The PDK used here is IHP SG13G2 with a modified .lib file: the timing, capacitance and power values were changed, while the .lef, .gds and wire RC files are unchanged. All results below are for the modified .lib, and differ from what the original PDK gives.

===== src/rtl/riscv_pkg.sv =====
// Shared RV32I definitions: op classes, major opcodes and the canonical NOP.
// Used by both the instruction encoder and the decoder.
package riscv_pkg;

    typedef enum logic [3:0] {
        OP_R      = 4'd0,
        OP_OPIMM  = 4'd1,
        OP_LOAD   = 4'd2,
        OP_STORE  = 4'd3,
        OP_BRANCH = 4'd4,
        OP_JAL    = 4'd5,
        OP_JALR   = 4'd6,
        OP_LUI    = 4'd7,
        OP_AUIPC  = 4'd8,
        OP_SYSTEM = 4'd9
    } op_class_t;

    localparam logic [6:0] OPC_R      = 7'b0110011;
    localparam logic [6:0] OPC_OPIMM  = 7'b0010011;
    localparam logic [6:0] OPC_LOAD   = 7'b0000011;
    localparam logic [6:0] OPC_STORE  = 7'b0100011;
    localparam logic [6:0] OPC_BRANCH = 7'b1100011;
    localparam logic [6:0] OPC_JAL    = 7'b1101111;
    localparam logic [6:0] OPC_JALR   = 7'b1100111;
    localparam logic [6:0] OPC_LUI    = 7'b0110111;
    localparam logic [6:0] OPC_AUIPC  = 7'b0010111;
    localparam logic [6:0] OPC_SYSTEM = 7'b1110011;

    // addi x0, x0, 0
    localparam logic [31:0] NOP_INSTR = 32'h0000_0013;

endpackage


===== src/rtl/enc_fifo2.sv =====
// Two-entry FIFO with 1-bit wrapping pointers; storage is not reset,
// the occupancy count alone defines which entries are meaningful.
module enc_fifo2 #(
    parameter int DATA_W = 33
) (
    input  logic              clk,
    input  logic              rst_n,
    input  logic              push,
    input  logic [DATA_W-1:0] wr_data,
    input  logic              pop,
    output logic [DATA_W-1:0] rd_data,
    output logic              full,
    output logic              empty
);

    logic [DATA_W-1:0] mem [2];
    logic              wr_ptr;
    logic              rd_ptr;
    logic [1:0]        count;
    logic              do_push;
    logic              do_pop;

    assign full    = (count == 2'd2);
    assign empty   = (count == 2'd0);
    assign do_push = push && !full;
    assign do_pop  = pop && !empty;
    assign rd_data = mem[rd_ptr];

    always_ff @(posedge clk or negedge rst_n) begin
        if (!rst_n) begin
            wr_ptr <= 1'b0;
            rd_ptr <= 1'b0;
            count  <= 2'd0;
        end else begin
            if (do_push) wr_ptr <= ~wr_ptr;
            if (do_pop)  rd_ptr <= ~rd_ptr;
            case ({do_push, do_pop})
                2'b10:   count <= count + 2'd1;
                2'b01:   count <= count - 2'd1;
                default: count <= count;
            endcase
        end
    end

    always_ff @(posedge clk) begin
        if (do_push) mem[wr_ptr] <= wr_data;
    end

endmodule


===== src/rtl/instr_encoder.sv =====
// RV32I instruction encoder: packs a request into its format, substitutes a
// flagged NOP for anything unencodable, and queues words in a 2-entry FIFO.
module instr_encoder
    import riscv_pkg::*;
(
    input  logic        clk,
    input  logic        rst_n,
    input  logic        in_valid,
    output logic        in_ready,
    input  logic [3:0]  in_op,
    input  logic [4:0]  in_rd,
    input  logic [4:0]  in_rs1,
    input  logic [4:0]  in_rs2,
    input  logic [2:0]  in_funct3,
    input  logic        in_sub,
    input  logic [31:0] in_imm,
    output logic        out_valid,
    input  logic        out_ready,
    output logic [31:0] out_instr,
    output logic        out_illegal,
    output logic [15:0] instr_count
);

    localparam int DATA_W = 33;

    // True when imm[31:lsb] is a pure sign extension.
    function automatic logic sext_ok(input logic [31:0] v, input int lsb);
        logic [31:0] m;
        m = 32'hFFFF_FFFF << lsb;
        return ((v & m) == 32'd0) || ((v & m) == m);
    endfunction

    op_class_t         op;
    logic [31:0]       imm;
    logic [31:0]       word_p0;
    logic              illegal_p0;
    logic [31:0]       enc_word_p0;
    logic              vld_p0;
    logic              pop;
    logic              run_q;
    logic              fifo_full;
    logic              fifo_empty;
    logic [DATA_W-1:0] head;

    assign op  = op_class_t'(in_op);
    assign imm = in_imm;

    always_comb begin
        word_p0    = NOP_INSTR;
        illegal_p0 = 1'b0;
        case (op)
            OP_R: begin
                word_p0 = {(in_sub ? 7'h20 : 7'h00), in_rs2, in_rs1, in_funct3, in_rd, OPC_R};
            end
            OP_OPIMM: begin
                illegal_p0 = !sext_ok(imm, 11);
                word_p0    = {imm[11:0], in_rs1, in_funct3, in_rd, OPC_OPIMM};
            end
            OP_LOAD: begin
                illegal_p0 = !sext_ok(imm, 11);
                word_p0    = {imm[11:0], in_rs1, in_funct3, in_rd, OPC_LOAD};
            end
            OP_JALR: begin
                illegal_p0 = !sext_ok(imm, 11);
                word_p0    = {imm[11:0], in_rs1, 3'd0, in_rd, OPC_JALR};
            end
            OP_SYSTEM: begin
                // Only ECALL (0) and EBREAK (1) are expressible.
                illegal_p0 = (imm[31:1] != 31'd0);
                word_p0    = {imm[11:0], 5'd0, 3'd0, 5'd0, OPC_SYSTEM};
            end
            OP_STORE: begin
                illegal_p0 = !sext_ok(imm, 11);
                word_p0    = {imm[11:5], in_rs2, in_rs1, in_funct3, imm[4:0], OPC_STORE};
            end
            OP_BRANCH: begin
                illegal_p0 = !sext_ok(imm, 12) || imm[0];
                word_p0    = {imm[12], imm[10:5], in_rs2, in_rs1, in_funct3,
                              imm[4:1], imm[11], OPC_BRANCH};
            end
            OP_JAL: begin
                illegal_p0 = !sext_ok(imm, 20) || imm[0];
                word_p0    = {imm[20], imm[10:1], imm[11], imm[19:12], in_rd, OPC_JAL};
            end
            OP_LUI: begin
                illegal_p0 = (imm[11:0] != 12'd0);
                word_p0    = {imm[31:12], in_rd, OPC_LUI};
            end
            OP_AUIPC: begin
                illegal_p0 = (imm[11:0] != 12'd0);
                word_p0    = {imm[31:12], in_rd, OPC_AUIPC};
            end
            default: illegal_p0 = 1'b1;
        endcase
        if (in_sub && ((op != OP_R) || (in_funct3 != 3'd0))) illegal_p0 = 1'b1;
    end

    assign enc_word_p0 = illegal_p0 ? NOP_INSTR : word_p0;
    assign vld_p0      = in_valid && in_ready;

    // ---- p0 -> FIFO boundary ----
    enc_fifo2 #(.DATA_W(DATA_W)) u_fifo (
        .clk     (clk),
        .rst_n   (rst_n),
        .push    (vld_p0),
        .wr_data ({illegal_p0, enc_word_p0}),
        .pop     (pop),
        .rd_data (head),
        .full    (fifo_full),
        .empty   (fifo_empty)
    );

    // Holds in_ready low during reset and releases it one edge afterwards.
    always_ff @(posedge clk or negedge rst_n) begin
        if (!rst_n) run_q <= 1'b0;
        else        run_q <= 1'b1;
    end

    assign in_ready    = run_q && !fifo_full;
    assign out_valid   = !fifo_empty;
    assign pop         = out_valid && out_ready;
    assign out_instr   = fifo_empty ? 32'd0 : head[31:0];
    assign out_illegal = !fifo_empty && head[32];

    always_ff @(posedge clk or negedge rst_n) begin
        if (!rst_n)   instr_count <= 16'd0;
        else if (pop) instr_count <= instr_count + 16'd1;
    end

endmodule


===== config.mk =====
export PLATFORM = ihp-sg13g2
export DESIGN_NAME = instr_encoder
export DESIGN_NICKNAME = d
export VERILOG_FILES = /design/src/rtl/riscv_pkg.sv /design/src/rtl/enc_fifo2.sv /design/src/rtl/instr_encoder.sv
export SDC_FILE = /design/constraint.sdc
export NUM_CORES = 1
export LEC_CHECK = 0
export ABC_AREA = 1
export BUFFER_PORTS_ARGS = -buffer_cell sg13g2_buf_2
export CORE_UTILIZATION = 55
export CTS_CLUSTER_SIZE = 8
export DETAILED_ROUTE_END_ITERATION = 10
export GPL_TIMING_DRIVEN = 0
export LIB_FILES = /design/modified/sg13g2_stdcell_typ_1p20V_25C.lib
export PLACE_DENSITY = 0.8
export SYNTH_ARGS = -nofsm -noshare
export SYNTH_HDL_FRONTEND = slang
export SYNTH_SLANG_ARGS = --single-unit

===== constraint.sdc =====
create_clock -name clk -period 2.1 [get_ports clk]
set_input_delay 0.42 -clock clk [delete_from_list [all_inputs] [get_ports clk]]
set_output_delay 0.42 -clock clk [all_outputs]
set_load 0.05 [all_outputs]

===== ihp-sg13g2_excerpts/config.mk =====
# From ihp-sg13g2/config.mk (excerpt)
# A value set with ?= is a default, which the design's own settings replace.
export DONT_USE_CELLS += \
sg13g2_lgcp_1 \
sg13g2_sighold \
sg13g2_slgcp_1 \
sg13g2_dfrbp_2
export MIN_ROUTING_LAYER    ?= Metal2
export MAX_ROUTING_LAYER    ?= Metal5

===== ihp-sg13g2_excerpts/tech.lef =====
# From ihp-sg13g2/lef/sg13g2_tech.lef (excerpt)
LAYER Metal1
  TYPE ROUTING ;
  DIRECTION HORIZONTAL ;
  PITCH 0.42 ;
  WIDTH 0.16 ;
END Metal1
LAYER Metal2
  TYPE ROUTING ;
  DIRECTION VERTICAL ;
  PITCH 0.48 ;
  WIDTH 0.20 ;
END Metal2
LAYER Metal3
  TYPE ROUTING ;
  DIRECTION HORIZONTAL ;
  PITCH 0.42 ;
  WIDTH 0.20 ;
END Metal3
LAYER Metal4
  TYPE ROUTING ;
  DIRECTION VERTICAL ;
  PITCH 0.48 ;
  WIDTH 0.20 ;
END Metal4
LAYER Metal5
  TYPE ROUTING ;
  DIRECTION HORIZONTAL ;
  PITCH 0.42 ;
  WIDTH 0.20 ;
END Metal5
# From ihp-sg13g2/lef/sg13g2_stdcell.lef (excerpt)
SITE CoreSite
  CLASS CORE ;
  SIZE 0.48 BY 3.78 ;
END CoreSite

===== ihp-sg13g2_excerpts/setRC.tcl =====
# From ihp-sg13g2/setRC.tcl (excerpt)
# kohm/um and pF/um, for estimates until the routed wires are extracted.
set_layer_rc -layer Metal2 -resistance 2.53519E-03 -capacitance 1.69121E-04
set_layer_rc -layer Metal3 -resistance 1.54329E-03 -capacitance 1.82832E-04
set_layer_rc -layer Metal4 -resistance 6.31424E-04 -capacitance 1.66454E-04
set_layer_rc -layer Metal5 -resistance 6.84051E-04 -capacitance 8.57431E-05
set_wire_rc -signal -resistance 2.07259E-03 -capacitance 1.73072E-04
set_wire_rc -clock -resistance 2.48603E-03 -capacitance 1.44812E-04

===== ihp-sg13g2_excerpts/modified/cells.lib =====
/* modified .lib (not the original values) */
/* Excerpt of the modified library that the flow read. Cells: for some kinds of gate, the type with
   the most total area after synthesis of the first run. It also covers part of the worst setup path
   after layout of the first run. Delay tables are given for some arcs of that path, cut to the rows
   and columns near its slews and loads. Of an arc's conditions, only those that set its delay on
   the path are kept. The other tables are samples, cut to their first index points. Everything else
   is left out. */
/* /design/modified/sg13g2_stdcell_typ_1p20V_25C.lib (modified) */
library (sg13g2_stdcell_typ_1p20V_25C) {
  delay_model : table_lookup;
  capacitive_load_unit (1,pf);
  leakage_power_unit : "1pW";
  time_unit : "1ns";
  voltage_unit : "1V";
  nom_voltage : 1.2;
  power_lut_template (POWER_7x7ds1) {
    variable_1 : input_transition_time;
    variable_2 : total_output_net_capacitance;
  }
  lu_table_template (TIMING_DELAY_7x7ds1) {
    variable_1 : input_net_transition;
    variable_2 : total_output_net_capacitance;
  }
  power_lut_template (passive_POWER_7x1ds1) {
    variable_1 : input_transition_time;
  }
  cell (sg13g2_a221oi_1) {
    area : 14.5152;
    cell_leakage_power : 135.756;
    pin (Y) {
      direction : "output";
      function : "!((A1*A2)+(B1*B2)+C1)";
      max_capacitance : 0.3;
      timing () {
        related_pin : "B1";
        timing_sense : negative_unate;
        timing_type : combinational;
        when : "(A1 * !A2 * B2 * !C1)";
        cell_rise (TIMING_DELAY_7x7ds1) {
          index_1 ("0.0186, 0.0966");
          index_2 ("0.001, 0.0234");
          values ( \
            "0.13361, 0.414725", \
            "0.170947, 0.45633" \
          );
        }
      }
    }
    pin (A1) {
      direction : "input";
      capacitance : 0.00243257;
    }
    pin (A2) {
      direction : "input";
      capacitance : 0.00246203;
    }
    pin (B1) {
      direction : "input";
      capacitance : 0.00239811;
    }
    pin (B2) {
      direction : "input";
      capacitance : 0.00247688;
    }
    pin (C1) {
      direction : "input";
      capacitance : 0.00234184;
    }
  }
  cell (sg13g2_and3_1) {
    area : 12.7008;
    cell_leakage_power : 93.8637;
    pin (X) {
      direction : "output";
      function : "(A*B*C)";
      max_capacitance : 0.3;
      timing () {
        related_pin : "A";
        timing_sense : positive_unate;
        timing_type : combinational;
        cell_rise (TIMING_DELAY_7x7ds1) {
          index_1 ("0.0186, 0.0966, 0.174");
          index_2 ("0.001, 0.0234");
          values ( \
            "0.10788, 0.19861", \
            "0.14604, 0.237382", \
            "0.173819, 0.267002" \
          );
        }
      }
    }
    pin (A) {
      direction : "input";
      capacitance : 0.00233286;
    }
    pin (B) {
      direction : "input";
      capacitance : 0.00231326;
    }
    pin (C) {
      direction : "input";
      capacitance : 0.00232068;
    }
  }
  cell (sg13g2_buf_1) {
    area : 7.2576;
    cell_leakage_power : 94.8726;
    pin (X) {
      direction : "output";
      function : "A";
      max_capacitance : 0.3;
    }
    pin (A) {
      direction : "input";
      capacitance : 0.00215022;
    }
  }
  cell (sg13g2_buf_2) {
    area : 9.072;
    pin (X) {
      direction : "output";
      function : "A";
      max_capacitance : 0.6;
      timing () {
        related_pin : "A";
        timing_sense : positive_unate;
        timing_type : combinational;
        cell_fall (TIMING_DELAY_7x7ds1) {
          index_1 ("0.0186, 0.0966");
          index_2 ("0.001, 0.0468, 0.078");
          values ( \
            "0.0756991, 0.151984, 0.195555", \
            "0.120688, 0.198585, 0.242261" \
          );
        }
      }
    }
    pin (A) {
      direction : "input";
      capacitance : 0.0024883;
    }
  }
  cell (sg13g2_buf_4) {
    area : 14.5152;
    pin (X) {
      direction : "output";
      function : "A";
      max_capacitance : 1.2;
      timing () {
        related_pin : "A";
        timing_sense : positive_unate;
        timing_type : combinational;
        cell_rise (TIMING_DELAY_7x7ds1) {
          index_1 ("0.174, 0.3294");
          index_2 ("0.001, 0.0936, 0.156");
          values ( \
            "0.176166, 0.274454, 0.328548", \
            "0.23066, 0.335602, 0.388327" \
          );
        }
      }
    }
    pin (A) {
      direction : "input";
      capacitance : 0.00351704;
    }
  }
  cell (sg13g2_buf_8) {
    area : 23.5872;
    pin (X) {
      direction : "output";
      function : "A";
      max_capacitance : 2.4;
      timing () {
        related_pin : "A";
        timing_sense : positive_unate;
        timing_type : combinational;
        cell_fall (TIMING_DELAY_7x7ds1) {
          index_1 ("0.0186, 0.0966");
          index_2 ("0.001, 0.1872");
          values ( \
            "0.0781706, 0.159444", \
            "0.124246, 0.207019" \
          );
        }
      }
    }
    pin (A) {
      direction : "input";
      capacitance : 0.00813749;
    }
  }
  cell (sg13g2_dfrbpq_1) {
    area : 48.9888;
    cell_leakage_power : 336.941;
    pin (Q) {
      direction : "output";
      function : "IQ";
      max_capacitance : 0.3;
    }
    pin (CLK) {
      direction : "input";
      capacitance : 0.00268659;
      internal_power () {
        rise_power (passive_POWER_7x1ds1) {
          index_1 ("0.0186, 0.0966, 0.174");
          values ( \
            "0.00729089, 0.00703593, 0.00705335" \
          );
        }
      }
    }
    pin (D) {
      direction : "input";
      capacitance : 0.00137703;
    }
    pin (RESET_B) {
      direction : "input";
      capacitance : 0.00493406;
    }
    ff (IQ,IQN) {
      clear : "RESET_B'";
      clocked_on : "CLK";
      next_state : "D";
    }
  }
  cell (sg13g2_dfrbpq_2) {
    area : 50.8032;
    pin (Q) {
      direction : "output";
      function : "IQ";
      max_capacitance : 0.6;
      timing () {
        related_pin : "CLK";
        timing_sense : non_unate;
        timing_type : rising_edge;
        cell_rise (TIMING_DELAY_7x7ds1) {
          index_1 ("0.0186, 0.0966");
          index_2 ("0.001, 0.0468");
          values ( \
            "0.278015, 0.397147", \
            "0.340346, 0.459463" \
          );
        }
      }
    }
    pin (CLK) {
      direction : "input";
      capacitance : 0.00269569;
    }
    pin (D) {
      direction : "input";
      capacitance : 0.00138058;
    }
    pin (RESET_B) {
      direction : "input";
      capacitance : 0.0049768;
    }
    ff (IQ,IQN) {
      clear : "RESET_B'";
      clocked_on : "CLK";
      next_state : "D";
    }
  }
  cell (sg13g2_inv_1) {
    area : 5.4432;
    cell_leakage_power : 36.5419;
    pin (Y) {
      direction : "output";
      function : "!(A)";
      max_capacitance : 0.3;
      internal_power () {
        related_pin : "A";
        rise_power (POWER_7x7ds1) {
          index_1 ("0.0186, 0.0966, 0.174");
          index_2 ("0.001, 0.0234, 0.039");
          values ( \
            "0.00185241, 0.00238209, 0.0023748", \
            "0.00185186, 0.00208724, 0.00218076", \
            "0.00207571, 0.00201928, 0.00207578" \
          );
        }
      }
    }
    pin (A) {
      direction : "input";
      capacitance : 0.00286745;
    }
  }
  cell (sg13g2_inv_4) {
    area : 10.8864;
    pin (Y) {
      direction : "output";
      function : "!(A)";
      max_capacitance : 1.2;
      timing () {
        related_pin : "A";
        timing_sense : negative_unate;
        timing_type : combinational;
        cell_fall (TIMING_DELAY_7x7ds1) {
          index_1 ("0.0186, 0.0966, 0.174");
          index_2 ("0.001, 0.0936");
          values ( \
            "0.0201681, 0.0894217", \
            "0.0396556, 0.145919", \
            "0.049518, 0.188017" \
          );
        }
      }
    }
    pin (A) {
      direction : "input";
      capacitance : 0.0112211;
    }
  }
  cell (sg13g2_nand2_2) {
    area : 10.8864;
    cell_leakage_power : 138.112;
    pin (Y) {
      direction : "output";
      function : "!(A*B)";
      max_capacitance : 0.6;
      timing () {
        related_pin : "A";
        timing_sense : negative_unate;
        timing_type : combinational;
        cell_rise (TIMING_DELAY_7x7ds1) {
          index_1 ("0.0186, 0.0966");
          index_2 ("0.001, 0.0468, 0.078");
          values ( \
            "0.0331206, 0.140443, 0.210707", \
            "0.0631345, 0.20955, 0.282253" \
          );
        }
      }
    }
    pin (A) {
      direction : "input";
      capacitance : 0.00564754;
    }
    pin (B) {
      direction : "input";
      capacitance : 0.00577026;
    }
  }
  cell (sg13g2_nor2_1) {
    area : 7.2576;
    cell_leakage_power : 58.8757;
    pin (Y) {
      direction : "output";
      function : "!(A+B)";
      max_capacitance : 0.3;
      timing () {
        related_pin : "A";
        timing_sense : negative_unate;
        timing_type : combinational;
        cell_rise (TIMING_DELAY_7x7ds1) {
          index_1 ("0.0186, 0.0966");
          index_2 ("0.001, 0.0234");
          values ( \
            "0.0406895, 0.167729", \
            "0.0636423, 0.197919" \
          );
        }
      }
      internal_power () {
        related_pin : "B";
        rise_power (POWER_7x7ds1) {
          index_1 ("0.0186, 0.0966");
          index_2 ("0.001, 0.0234");
          values ( \
            "0.0015888, 0.00188597", \
            "0.00152947, 0.00170581" \
          );
        }
      }
    }
    pin (A) {
      direction : "input";
      capacitance : 0.0031319;
    }
    pin (B) {
      direction : "input";
      capacitance : 0.00300663;
    }
  }
  cell (sg13g2_tiehi) {
    area : 7.2576;
    cell_leakage_power : 28.4524;
    pin (L_HI) {
      direction : "output";
      function : "1";
    }
  }
  cell (sg13g2_xnor2_1) {
    area : 14.5152;
    cell_leakage_power : 142.18;
    pin (Y) {
      direction : "output";
      function : "!(A^B)";
      max_capacitance : 0.3;
      timing () {
        related_pin : "A";
        timing_sense : non_unate;
        timing_type : combinational;
        cell_rise (TIMING_DELAY_7x7ds1) {
          index_1 ("0.0186, 0.0966, 0.174");
          index_2 ("0.001, 0.0234");
          values ( \
            "0.0549401, 0.188279", \
            "0.0827572, 0.220769", \
            "0.100038, 0.248831" \
          );
        }
      }
    }
    pin (A) {
      direction : "input";
      capacitance : 0.0047223;
    }
    pin (B) {
      direction : "input";
      capacitance : 0.00427418;
    }
  }
}

The following results are with the modified .lib, not the original.
; ---- Use of the excerpt's cells after synthesis of the first run
[synth_cells_by_type]
columns = cell, n, area_um2
row1 = dfrbpq_1, 83, 4066.1
row2 = nor2_1, 200, 1451.5
row3 = inv_1, 126, 685.8
row4 = a221oi_1, 34, 493.5
row5 = xnor2_1, 13, 188.7
row6 = buf_1, 23, 166.9
row7 = buf_8, 6, 141.5
row8 = nand2_2, 6, 65.3
row9 = buf_4, 2, 29.0
row10 = inv_4, 2, 21.8
row11 = buf_2, 2, 18.1
row12 = and3_1, 1, 12.7
row13 = tiehi, 1, 7.3
row14 = types not in the excerpt (19), 168, 1893.4
row15 = total, 667, 9241.7

; ---- Slew, load and delay along the final worst setup path of the first run
; Loads are pin plus wire capacitance. Wire resistance can move a delay away from a plain table lookup.
[layout_launch]
kind = register to output
launch_clock_arrival_ns = 0.4163
[layout_path_arcs]
columns = cell, pins, edges, input_wire_delay_ns, input_transition_ns, output_load_pF, arc_delay_ns, out_arrival_ns
row1 = dfrbpq_2, CLK to Q, rise to rise, 0.0000, 0.0460, 0.0217, 0.3535, 0.7698
row2 = inv_4, A to Y, rise to fall, 0.0004, 0.0930, 0.0324, 0.0739, 0.8441
row3 = buf_2, A to X, fall to fall, 0.0005, 0.0531, 0.0199, 0.1273, 0.9719
row4 = buf_8, A to X, fall to fall, 0.0002, 0.0532, 0.0468, 0.1183, 1.0903
row5 = a221oi_1, B1 to Y, fall to rise, 0.0011, 0.0407, 0.0117, 0.2792, 1.3705
row6 = buf_4, A to X, rise to rise, 0.0002, 0.2889, 0.0532, 0.2742, 1.6449
[layout_path_end]
arrival_time_ns = 1.6456
required_ns = 1.6800
slack_ns = 0.0344

The following results are with the modified .lib, not the original.
==> results_dict.tcl, run 1 <==
set metrics [dict create \
    run_status "complete, but fails checks" \
    violations "max-fanout violations" \
    crit_start "u_fifo.rd_ptr$_DFFE_PN0P_" \
    sequential_power_share_pct 35.3 \
    vias 5324 \
    fin_util_pct 74.2 \
    number_of_endpoints_failing_setup_at_the_final_stage 0 \
    tritoncts_num_sinks 83 \
    hpwlAfterDp_mm 17.9 \
    rsz0062_at_grt "yes" \
    worst_margin_slew_ns 0.445 \
    skew_ns 0.00864 \
    clkLatencyLatePin_ns 0.42 \
    power_density_mw_per_mm2 485 \
    cts_buffer_depth 2 \
    ctsHoldBuffers 0 \
    rows 33 \
    cts_root_buffer "sg13g2_buf_4" \
    routabilityCongestion 0.574 \
    worst_setup_slack_post_dpl_ns -0.561 \
    nWellTaps 0 \
    detailroute.wirelength.metal4_mm 1.72 \
    clk_pin_slew_ns 0.05 \
    worst_path_dominant_cell_family "buffers and inverters" \
    grt_max_degree 17 \
    hold_viol 0 \
    globalRouteOverflowTotal 0 \
    synth_seq_area_share_pct 44.0 \
    holdPathStages 4 \
    fp.coreArea_mm2 0.0161 \
    critical_path.startpoint_type "register" \
    critical_path.slowest_cell "sg13g2_dfrbpq_2" \
    cts.htree.levels 4 \
    vias_in_the_first_global_route 5235 \
    ios 110 \
    critical_path_buf_inv_count 4 \
    p_clk_share_pct 15.2 \
    place.port_buffers 108 \
    syn2layout_area_growth_pct 29.3 \
    total_global_route_track_usage_pct 11.5 \
    fraction_of_final_layout_cells_with_drive_strength_greater_than_1_pct 25.9 \
    syn-mean-instance-area_um2 13.9 \
    cp.arrival_ns 1.65 \
    grt_pass1_wl_mm 34.9 \
    leakage_uw 0.208 \
    post-layout-total-power_uw 5790 \
    period_share_pct 98.4 \
    cts_tree "built" \
    metal3_length_mm 9.82 \
    number_of_antenna_diodes 0 \
    headroom_to_the_max_slew_limit_pct 82.3 \
    post_synth_inst_count 667 \
    antenna_left 0 \
    p_comb_share_pct 49.5 \
    worst_ep_required_time_ns 1.68 \
    detailed_routing_wirelength_on_metal2_mm 11.9 \
    worst_hold_slack_ns 0.318 \
    ys_ff_latch 83 \
    p_sw_uw 2570 \
    antenna_found_initial 0 \
    final-max-slew-violation-count 0 \
    yosys_warnings 1 \
    synth_area_leader_cell "sg13g2_dfrbpq_1" \
    timing.rr.start "u_fifo.count[0]$_DFFE_PN0P_" \
    crit_path_end_kind "output port" \
    reg_to_reg_endpoint "u_fifo.mem[0][32]$_DFFE_PP_" \
    timing.final.ws_setup_ns 0.0344 \
    final.fill_count 726 \
    drt-vias-per-instance 5.81 \
    ff2ff_setup_slack_ns 0.06 \
    dieHeight_um 165 \
    rr_worst_depth 9 \
    netlist_area_mm2 0.00924 \
    synth_flop_cell "sg13g2_dfrbpq_1" \
    drt_iter0_markers 409 \
    cp_max_fo 8 \
    synth.top_cell.area_share_pct 44.0 \
    number_of_nets_in_the_layout 964 \
    setup_tns_ns 0 \
    internal_power_uw 3220 \
    finalWirelength_mm 23.4 \
    detail_route.first_pass.iterations 4 \
    max_fanout_violation_count 1 \
    cts_buffers 17 \
    critical_path_class "register to output port" \
    drc_errors 0 \
    avgRoutedWirePerCell_um 25.6 \
    clock.fmax_mhz 484 \
    critical_path_cell_count 5 \
    initial_utilization_pct 57.4 \
    cp-endpoint "out_instr[3]" \
    min_delay_worst_type "primary input to register" \
    die_area_mm2 0.0271 \
    fp.dieW_um 165 \
    period_minus_slack_ns 2.07 \
    ys_types 32 \
    crit_path_max_incr_delay_ns 0.35 \
    netSwitchingFraction_pct 44.4 \
    power.ir.vdd_worst_mv 10.1 \
    synth_area_leaders "sg13g2_dfrbpq_1 (44%), sg13g2_nor2_1 (16%), sg13g2_inv_1 (7.4%)" \
    crit_chain "inv_4 -> buf_2 -> buf_8 -> a221oi_1 -> buf_4" \
    cap_violations 0 \
]
-- metrics by stage --
step | cell area (µm²) | std cells
floorplan | 9690 | 729
global placement | 10700 | 837
detailed placement | 10900 | 872
CTS | 11600 | 904
global route | 11900 | 916
finish | 11900 | 916
-- cells by family after synthesis --
kind of cell,synth area share (%)
other,0.0785
DFF,44.0
AOI/OAI and AO/OA,12.0
and+or+nand+nor,28.8
buffers and inverters,12.7
xor gates and xnor gates,2.36
-- worst register-to-register path, delay by kind of cell, from the launching register on --
family,cells,stage delay (ns)
flops,1,0.36
simple gates,4,0.52
compound gates,1,0.15
buf+inv,4,0.78
-- what timing repair did --
| action | in CTS | in global routing |
|---|---|---|
| gates resized for setup | 46 | 43 |
| setup buffers | 2 | 12 |
| pin swaps | 5 | 14 |
| setup endpoints to repair | 53 | 79 |
-- state kept, by name (all words and copies together) (netlist names) --
signal and cells:
instr_count 16, u_fifo.wr_ptr 1, u_fifo.rd_ptr 1, u_fifo.mem 62
run_q 1, u_fifo.count 2
-- metal layers --
metal   track usage, %  vias to the layer above  share of wire [%]
Metal1               -                     2631                  -
Metal4           0.659                        0                7.3
Metal3            17.4                      253                 42
Metal2            29.2                     2440                 51
Metal5               0                        -                  0
-- cell type report --
type / count / area, µm² / share of cell area [%]
timing repair buffer: 157 / 1660 / 13.9
tie: 63 / 457 / 3.83
multi-input combinational: 413 / 4010 / 33.6
clock buffer: 17 / 392 / 3.28
inverter: 136 / 791 / 6.62
buffer: 34 / 495 / 4.15
clock inverter: 13 / 70.8 / 0.592
sequential: 83 / 4070 / 34.1
-- worst min-delay path by stage --
stage | startpoint | endpoint | slack (ns)
2_1_floorplan | u_fifo.mem[1][10]$_DFFE_PP_ | u_fifo.mem[1][10]$_DFFE_PP_ | 0.42
3_3_place_gp | instr_count[5]$_DFFE_PN0P_ | instr_count[5]$_DFFE_PN0P_ | 0.43
3_5_place_dp | u_fifo.mem[1][2]$_DFFE_PP_ | u_fifo.mem[1][2]$_DFFE_PP_ | 0.44
4_1_cts | in_valid | u_fifo.wr_ptr$_DFFE_PN0P_ | 0.31
5_1_grt | in_valid | u_fifo.wr_ptr$_DFFE_PN0P_ | 0.29
6_report | in_valid | u_fifo.wr_ptr$_DFFE_PN0P_ | 0.32
-- layout by cell type, fill, tap and decap left out, types with 2 or more instances in the layout --
cell type	netlist	final
sg13g2_nand2_2	6	6
sg13g2_xor2_1	2	2
sg13g2_dfrbpq_1	83	80
sg13g2_nor2_2	12	13
sg13g2_a22oi_1	22	22
sg13g2_a221oi_1	34	34
sg13g2_nor4_1	8	8
sg13g2_buf_4	2	19
sg13g2_nand2_1	8	8
sg13g2_nor2b_1	10	10
sg13g2_buf_8	6	36
sg13g2_nor2_1	200	199
sg13g2_buf_16	1	3
sg13g2_buf_1	23	40
sg13g2_xnor2_1	13	13
sg13g2_inv_4	2	5
sg13g2_a21oi_2	5	5
sg13g2_dfrbpq_2	0	3
sg13g2_inv_2	7	6
sg13g2_inv_1	126	137
sg13g2_nand4_1	4	4
sg13g2_nor4_2	5	5
sg13g2_tiehi	1	63
sg13g2_nor3_1	25	23
sg13g2_nor3_2	22	24
sg13g2_buf_2	2	110
sg13g2_a21oi_1	32	32
-- power by group through the flow --
stage / registers [µW] / clock network [µW] / logic [µW]
floorplan: 2110 / 0 / 1600
global placement: 2020 / 0 / 2350
detailed placement: 2040 / 0 / 2470
CTS: 2030 / 881 / 2620
global route: 2080 / 955 / 3080
finish: 2040 / 881 / 2870
-- Yosys cell counts, types with 4 or more instances --
cell / instances
sg13g2_nor3_1: 25
sg13g2_a221oi_1: 34
sg13g2_xnor2_1: 13
sg13g2_a22oi_1: 22
sg13g2_a21oi_2: 5
sg13g2_a21oi_1: 32
sg13g2_buf_8: 6
sg13g2_inv_1: 126
sg13g2_nor2_1: 200
sg13g2_nor2_2: 12
sg13g2_inv_2: 7
sg13g2_nor3_2: 22
sg13g2_nor4_2: 5
sg13g2_nand2_2: 6
sg13g2_nor2b_1: 10
sg13g2_nand2_1: 8
sg13g2_nand4_1: 4
sg13g2_nor4_1: 8
sg13g2_buf_1: 23
sg13g2_dfrbpq_1: 83
No activity file was read; power rests on OpenSTA's default activity.
==> run 2: changes to the inputs <==
--- a/config.mk
+++ b/config.mk
@@ -13,6 +13,7 @@
 export GPL_TIMING_DRIVEN = 0
 export LIB_FILES = /design/modified/sg13g2_stdcell_typ_1p20V_25C.lib
 export PLACE_DENSITY = 0.8
+export REMOVE_ABC_BUFFERS = 1
 export SYNTH_ARGS = -nofsm -noshare
 export SYNTH_HDL_FRONTEND = slang
 export SYNTH_SLANG_ARGS = --single-unit
The following results are with the modified .lib, not the original.
==> results_dict.tcl, run 2 (synthesis gave the netlist of run 1 again) <==
set metrics [dict create \
    cp.arrival_ns 1.64 \
    rows 33 \
    fp.dieW_um 165 \
    violations "max-fanout violations" \
    hpwlAfterDp_mm 17.0 \
    syn2layout_area_growth_pct 25.2 \
    metal3_length_mm 9.73 \
    cts_tree "built" \
    detailed_routing_wirelength_on_metal2_mm 11.3 \
    critical_path.startpoint_type "register" \
    cts_root_buffer "sg13g2_buf_4" \
    final.fill_count 775 \
    nWellTaps 0 \
    cts_buffer_depth 2 \
    final-max-slew-violation-count 0 \
    crit_path_end_kind "output port" \
    total_global_route_track_usage_pct 11.3 \
    place.port_buffers 109 \
    dr.max_layer_used "Metal5" \
    die_area_mm2 0.0271 \
    leakage_uw 0.212 \
    period_minus_slack_ns 2.06 \
    ios 110 \
    vias 5085 \
    number_of_standard_cells_in_the_final_layout_excluding_fillers 896 \
    worst_margin_slew_ns 0.486 \
    skew_ns 0.00550 \
    cts_buffers 17 \
    hold_viol 0 \
    finalWirelength_mm 22.4 \
    drt_iter0_markers 405 \
    drt-vias-per-instance 5.68 \
    max_flop_register "u_fifo.mem" \
    clk_pin_slew_ns 0.05 \
    power.ir.vdd_worst_mv 9.36 \
    clkLatencyLatePin_ns 0.42 \
    clock.fmax_mhz 485 \
    number_of_nets_in_the_layout 944 \
    reg.largest.list "u_fifo.mem (62), instr_count (16), u_fifo.count (2)" \
    fp.coreArea_mm2 0.0161 \
    run_status "complete, but fails checks" \
    detail_route.first_pass.iterations 5 \
    period_share_pct 98.3 \
    globalRouteOverflowTotal 0 \
    setup_tns_ns 0 \
    worst_hold_slack_ns 0.310 \
    grt_max_degree 17 \
    number_of_antenna_diodes 0 \
    grt_pass1_wl_mm 34.4 \
    crit_path_max_incr_delay_ns 0.34 \
    detailroute.wirelength.metal4_mm 1.30 \
    vias_in_the_first_global_route 5158 \
    rsz0062_at_grt "yes" \
    cap_violations 0 \
    tritoncts_num_sinks 83 \
    max_fanout_violation_count 1 \
    post-route-cell-area_mm2 0.0116 \
    avgRoutedWirePerCell_um 25.0 \
    min_delay_worst_type "primary input to register" \
    placement.cell_area_mm2 0.0107 \
    antenna_found_initial 0 \
    routabilityCongestion 0.600 \
    antenna_left 0 \
    largest_reg_flops 62 \
    dieHeight_um 165 \
    critical_path_class "register to output port" \
    cp_max_fo 8 \
    number_of_endpoints_failing_setup_at_the_final_stage 0 \
    worst_ep_required_time_ns 1.68 \
    critical_path.slowest_cell "sg13g2_dfrbpq_2" \
    headroom_to_the_max_slew_limit_pct 80.6 \
    drc_errors 0 \
    crit_chain "inv_4 -> buf_8 -> buf_4 -> buf_8 -> a221oi_1 -> buf_4" \
    initial_utilization_pct 57.4 \
    fraction_of_final_layout_cells_with_drive_strength_greater_than_1_pct 25.3 \
    power_density_mw_per_mm2 483 \
    cts.htree.levels 4 \
    most_frequent_cells_in_the_layout "sg13g2_nor2_1 (200), sg13g2_inv_1 (134), sg13g2_buf_2 (107), sg13g2_dfrbpq_1 (79), sg13g2_tiehi (63)" \
    mostFrequentLayoutCell "sg13g2_nor2_1" \
    place.detailed.instances 861 \
]
==> run 2: worst max-delay path: cells and delay by family, from the launching register on <==
kind            cells  cell delay [ns]
buf+inv             5             0.66
flops               1             0.34
compound gates      1             0.23
==> run 2: report_power, final <==
part | internal [µW] | total (µW) | switching, µW
clock network | 451 | 875 | 424
logic | 800 | 2680 | 1880
registers | 1860 | 2030 | 177
total | 3110 | 5590 | 2480
==> run 2: repair_timing <==
item / 4_1_cts / 5_1_grt
hold buffers: 0 / 0
setup buffers: 3 / 10
resized for setup: 66 / 18
endpoints found under the setup margin: 92 / 77
cloned: 0 / 0
pin swaps: 9 / 12
==> run 2: worst paths after layout <==
check	slack (ns)	cells after the start	end	from
worst max register to register	0.08	9	instr_count[15]$_DFFE_PN0P_	instr_count[2]$_DFFE_PN0P_
min in group asynchronous	0.57	2	instr_count[2]$_DFFE_PN0P_	rst_n
worst min-delay path	0.31	4	u_fifo.wr_ptr$_DFFE_PN0P_	in_valid
max in group asynchronous	1.15	3	instr_count[14]$_DFFE_PN0P_	rst_n
worst max-delay path	0.04	6	out_instr[28]	u_fifo.rd_ptr$_DFFE_PN0P_
worst min register to register	0.46	2	u_fifo.mem[1][30]$_DFFE_PP_	u_fifo.mem[1][30]$_DFFE_PP_
==> run 2: per-layer routing <==
| layer | up-vias | global-route usage (%) |
|---|---|---|
| Metal2 | 2314 | 28.1 |
| Metal4 | 2 | 0.423 |
| Metal3 | 188 | 17.9 |
| Metal1 | 2581 | - |
| Metal5 | - | 0 |
==> run 2: cell type report <==
cell class	count	area, µm²	area share [%]
clock inverter	13	70.8	0.611
clock buffer	17	392	3.39
multi-input combinational	413	4010	34.6
timing repair buffer	171	1780	15.4
inverter	136	793	6.85
sequential	83	4070	35.2
tie	63	457	3.95
==> run 2: metrics by stage <==
step | setup WS, ns | total power [µW] | utilization [%]
finish | 0.0360 | 5590 | 71.9
global placement | -2.02 | 4320 | 63.8
global route | -0.0684 | 5920 | 71.9
CTS | 0.00260 | 5520 | 70.9
floorplan | -0.563 | 3650 | -
detailed placement | -1.02 | 4460 | 66.4
==> run 3: changes to the inputs <==
--- a/config.mk
+++ b/config.mk
@@ -7,12 +7,14 @@
 export LEC_CHECK = 0
 export ABC_AREA = 1
 export BUFFER_PORTS_ARGS = -buffer_cell sg13g2_buf_2
-export CORE_UTILIZATION = 55
+export CELL_PAD_IN_SITES_DETAIL_PLACEMENT = 1
+export CELL_PAD_IN_SITES_GLOBAL_PLACEMENT = 2
+export CORE_UTILIZATION = 35
 export CTS_CLUSTER_SIZE = 8
 export DETAILED_ROUTE_END_ITERATION = 10
 export GPL_TIMING_DRIVEN = 0
 export LIB_FILES = /design/modified/sg13g2_stdcell_typ_1p20V_25C.lib
-export PLACE_DENSITY = 0.8
+export PLACE_DENSITY_LB_ADDON = 0.1
 export REMOVE_ABC_BUFFERS = 1
 export SYNTH_ARGS = -nofsm -noshare
 export SYNTH_HDL_FRONTEND = slang
The following results are with the modified .lib, not the original.
==> results_dict.tcl, run 3 (synthesis gave the netlist of run 1 again) <==
set metrics [dict create \
    critical_path.startpoint_type "register" \
    rsz0062_at_grt "yes" \
    clk_pin_slew_ns 0.04 \
    globalRouteOverflowTotal 0 \
    reg.largest.list "u_fifo.mem (62), instr_count (16), u_fifo.count (2)" \
    p_comb_share_pct 44.2 \
    vias_in_the_first_global_route 5320 \
    run_status "complete, but fails checks" \
    max_flop_register "u_fifo.mem" \
    drc_errors 0 \
    die_area_mm2 0.0390 \
    crit_path_max_incr_delay_ns 0.35 \
    cts.htree.levels 4 \
    fraction_of_final_layout_cells_with_drive_strength_greater_than_1_pct 25.6 \
    initial_utilization_pct 35.9 \
    critical_path_class "register to output port" \
    critical_path.slowest_cell "sg13g2_a221oi_1" \
    headroom_to_the_max_slew_limit_pct 82.1 \
    number_of_endpoints_failing_setup_at_the_final_stage 0 \
    final-max-slew-violation-count 0 \
    internal_power_uw 3560 \
    cts_tree "built" \
    sequential_power_share_pct 32.9 \
    violations "max-fanout violations" \
    avgRoutedWirePerCell_um 27.6 \
    worst_ep_required_time_ns 1.68 \
    number_of_nets_in_the_layout 946 \
    cap_violations 0 \
    mostFrequentLayoutCell "sg13g2_nor2_1" \
    nWellTaps 0 \
    cp_max_fo 7 \
    cp.arrival_ns 1.63 \
    antenna_found_initial 0 \
    final.fill_count 1898 \
    critical_path_buf_inv_count 3 \
    cts_buffers 17 \
    max_fanout_violation_count 1 \
    cts_buffer_depth 2 \
    ctsHoldBuffers 0 \
    worst_path_dominant_cell_family "buffers and inverters" \
    cts_root_buffer "sg13g2_buf_8" \
    hold_viol 0 \
    dieHeight_um 198 \
    ios 110 \
    crit_path_end_kind "output port" \
    leakage_uw 0.454 \
    period_minus_slack_ns 2.05 \
    period_share_pct 97.5 \
    p_clk_share_pct 22.9 \
    syn2layout_area_growth_pct 30.2 \
    worst_setup_slack_post_dpl_ns -1.07 \
    min_delay_worst_type "primary input to register" \
    tritoncts_num_sinks 83 \
    skew_ns 0.00927 \
    antenna_left 0 \
    p_sw_uw 2630 \
    crit_chain "inv_4 -> buf_1 -> a221oi_1 -> buf_4" \
    worst_margin_slew_ns 0.448 \
    clkLatencyLatePin_ns 0.38 \
    largest_reg_flops 62 \
    number_of_antenna_diodes 0 \
    hpwlAfterDp_mm 19.9 \
    netSwitchingFraction_pct 42.5 \
    detail_route.first_pass.iterations 4 \
    drt_iter0_markers 212 \
    drt-vias-per-instance 5.39 \
    rows 42 \
    timing.final.ws_setup_ns 0.0531 \
    most_frequent_cells_in_the_layout "sg13g2_nor2_1 (200), sg13g2_inv_1 (135), sg13g2_buf_2 (112), sg13g2_dfrbpq_1 (79), sg13g2_tiehi (63)" \
    vias 4844 \
    power.ir.vdd_worst_mv 6.35 \
    setup_tns_ns 0 \
    grt_pass1_wl_mm 37.6 \
    total_global_route_track_usage_pct 8.57 \
    finalWirelength_mm 24.8 \
    fp.coreArea_mm2 0.0258 \
    power_density_mw_per_mm2 514 \
    grt_max_degree 17 \
    clock.fmax_mhz 489 \
    routabilityCongestion 0.555 \
    place.port_buffers 109 \
    fp.dieW_um 198 \
]
-- run 3: cell count changes in the layout (fill, tap and decap cells not counted), sizes merged --
| cell | delta |
|---|---|
| buf | +2 |
-- run 3: layout make-up --
type | instances | area [µm²] | share of cell area, %
Inverter | 136 | 795 | 6.61
Clock inverter | 13 | 70.8 | 0.588
Sequential cell | 83 | 4070 | 33.9
Clock buffer | 17 | 749 | 6.23
Tie cell | 63 | 457 | 3.80
Timing Repair Buffer | 173 | 1880 | 15.6
Multi-Input combinational cell | 413 | 4010 | 33.3
-- run 3: routing by layer --
layer	part of all wire, %	routed length, µm	GRT usage [%]	vias to the layer above
Metal1	-	-	-	2589
Metal2	52	12900	20.6	2202
Metal3	46	11500	14.3	51
Metal4	1.2	308	0	2
Metal5	0.27	68	0	-
-- run 3: path summary, 6_finish.rpt --
path | start | endpoint | slack, ns | cells after the start
setup / recovery | u_fifo.count[0]$_DFFE_PN0P_ | out_instr[7] | 0.05 | 4
hold / removal | in_valid | u_fifo.wr_ptr$_DFFE_PN0P_ | 0.33 | 4
setup reg to reg | u_fifo.count[1]$_DFFE_PN0P_ | u_fifo.mem[1][25]$_DFFE_PP_ | 0.15 | 13
hold reg to reg | instr_count[5]$_DFFE_PN0P_ | instr_count[5]$_DFFE_PN0P_ | 0.45 | 1
max in group asynchronous | rst_n | instr_count[7]$_DFFE_PN0P_ | 1.20 | 3
min in group asynchronous | rst_n | run_q$_DFF_PN0_ | 0.46 | 2
-- run 3: worst register-to-register path, delay by kind of cell, from the launching register on --
kind                   cells  stage delay [ns]
AOI/OAI and AO/OA          1             0.11
buffers and inverters      8             1.00
DFF                        1             0.33
and+or+nand+nor            4             0.31
-- run 3: stage by stage --
stage | power [µW] | util (%) | cells | hold WS [ns] | area (µm²)
finish | 6180 | 46.7 | 898 | 0.329 | 12000
detailed placement | 4520 | 41.5 | 861 | 0.439 | 10700
global route | 6560 | 46.7 | 898 | 0.299 | 12000
floorplan | 3650 | - | 695 | 0.422 | 9290
global placement | 4400 | 39.9 | 804 | 0.432 | 10300
CTS | 6120 | 45.8 | 890 | 0.303 | 11800
-- run 3: what timing repair did --
action | 4_1_cts | 5_1_grt
pin swaps | 7 | 10
endpoints found under the setup margin | 92 | 65
setup buffers | 5 | 9
gates resized for setup | 71 | 22
-- run 3: power by group through the flow --
stage | clock network, µW | registers (µW) | logic (µW)
after floorplan | 0 | 2100 | 1540
after global placement | 0 | 2030 | 2370
after detailed placement | 0 | 2050 | 2480
after CTS | 1440 | 2030 | 2640
after global routing | 1510 | 2070 | 2980
final | 1420 | 2040 | 2730
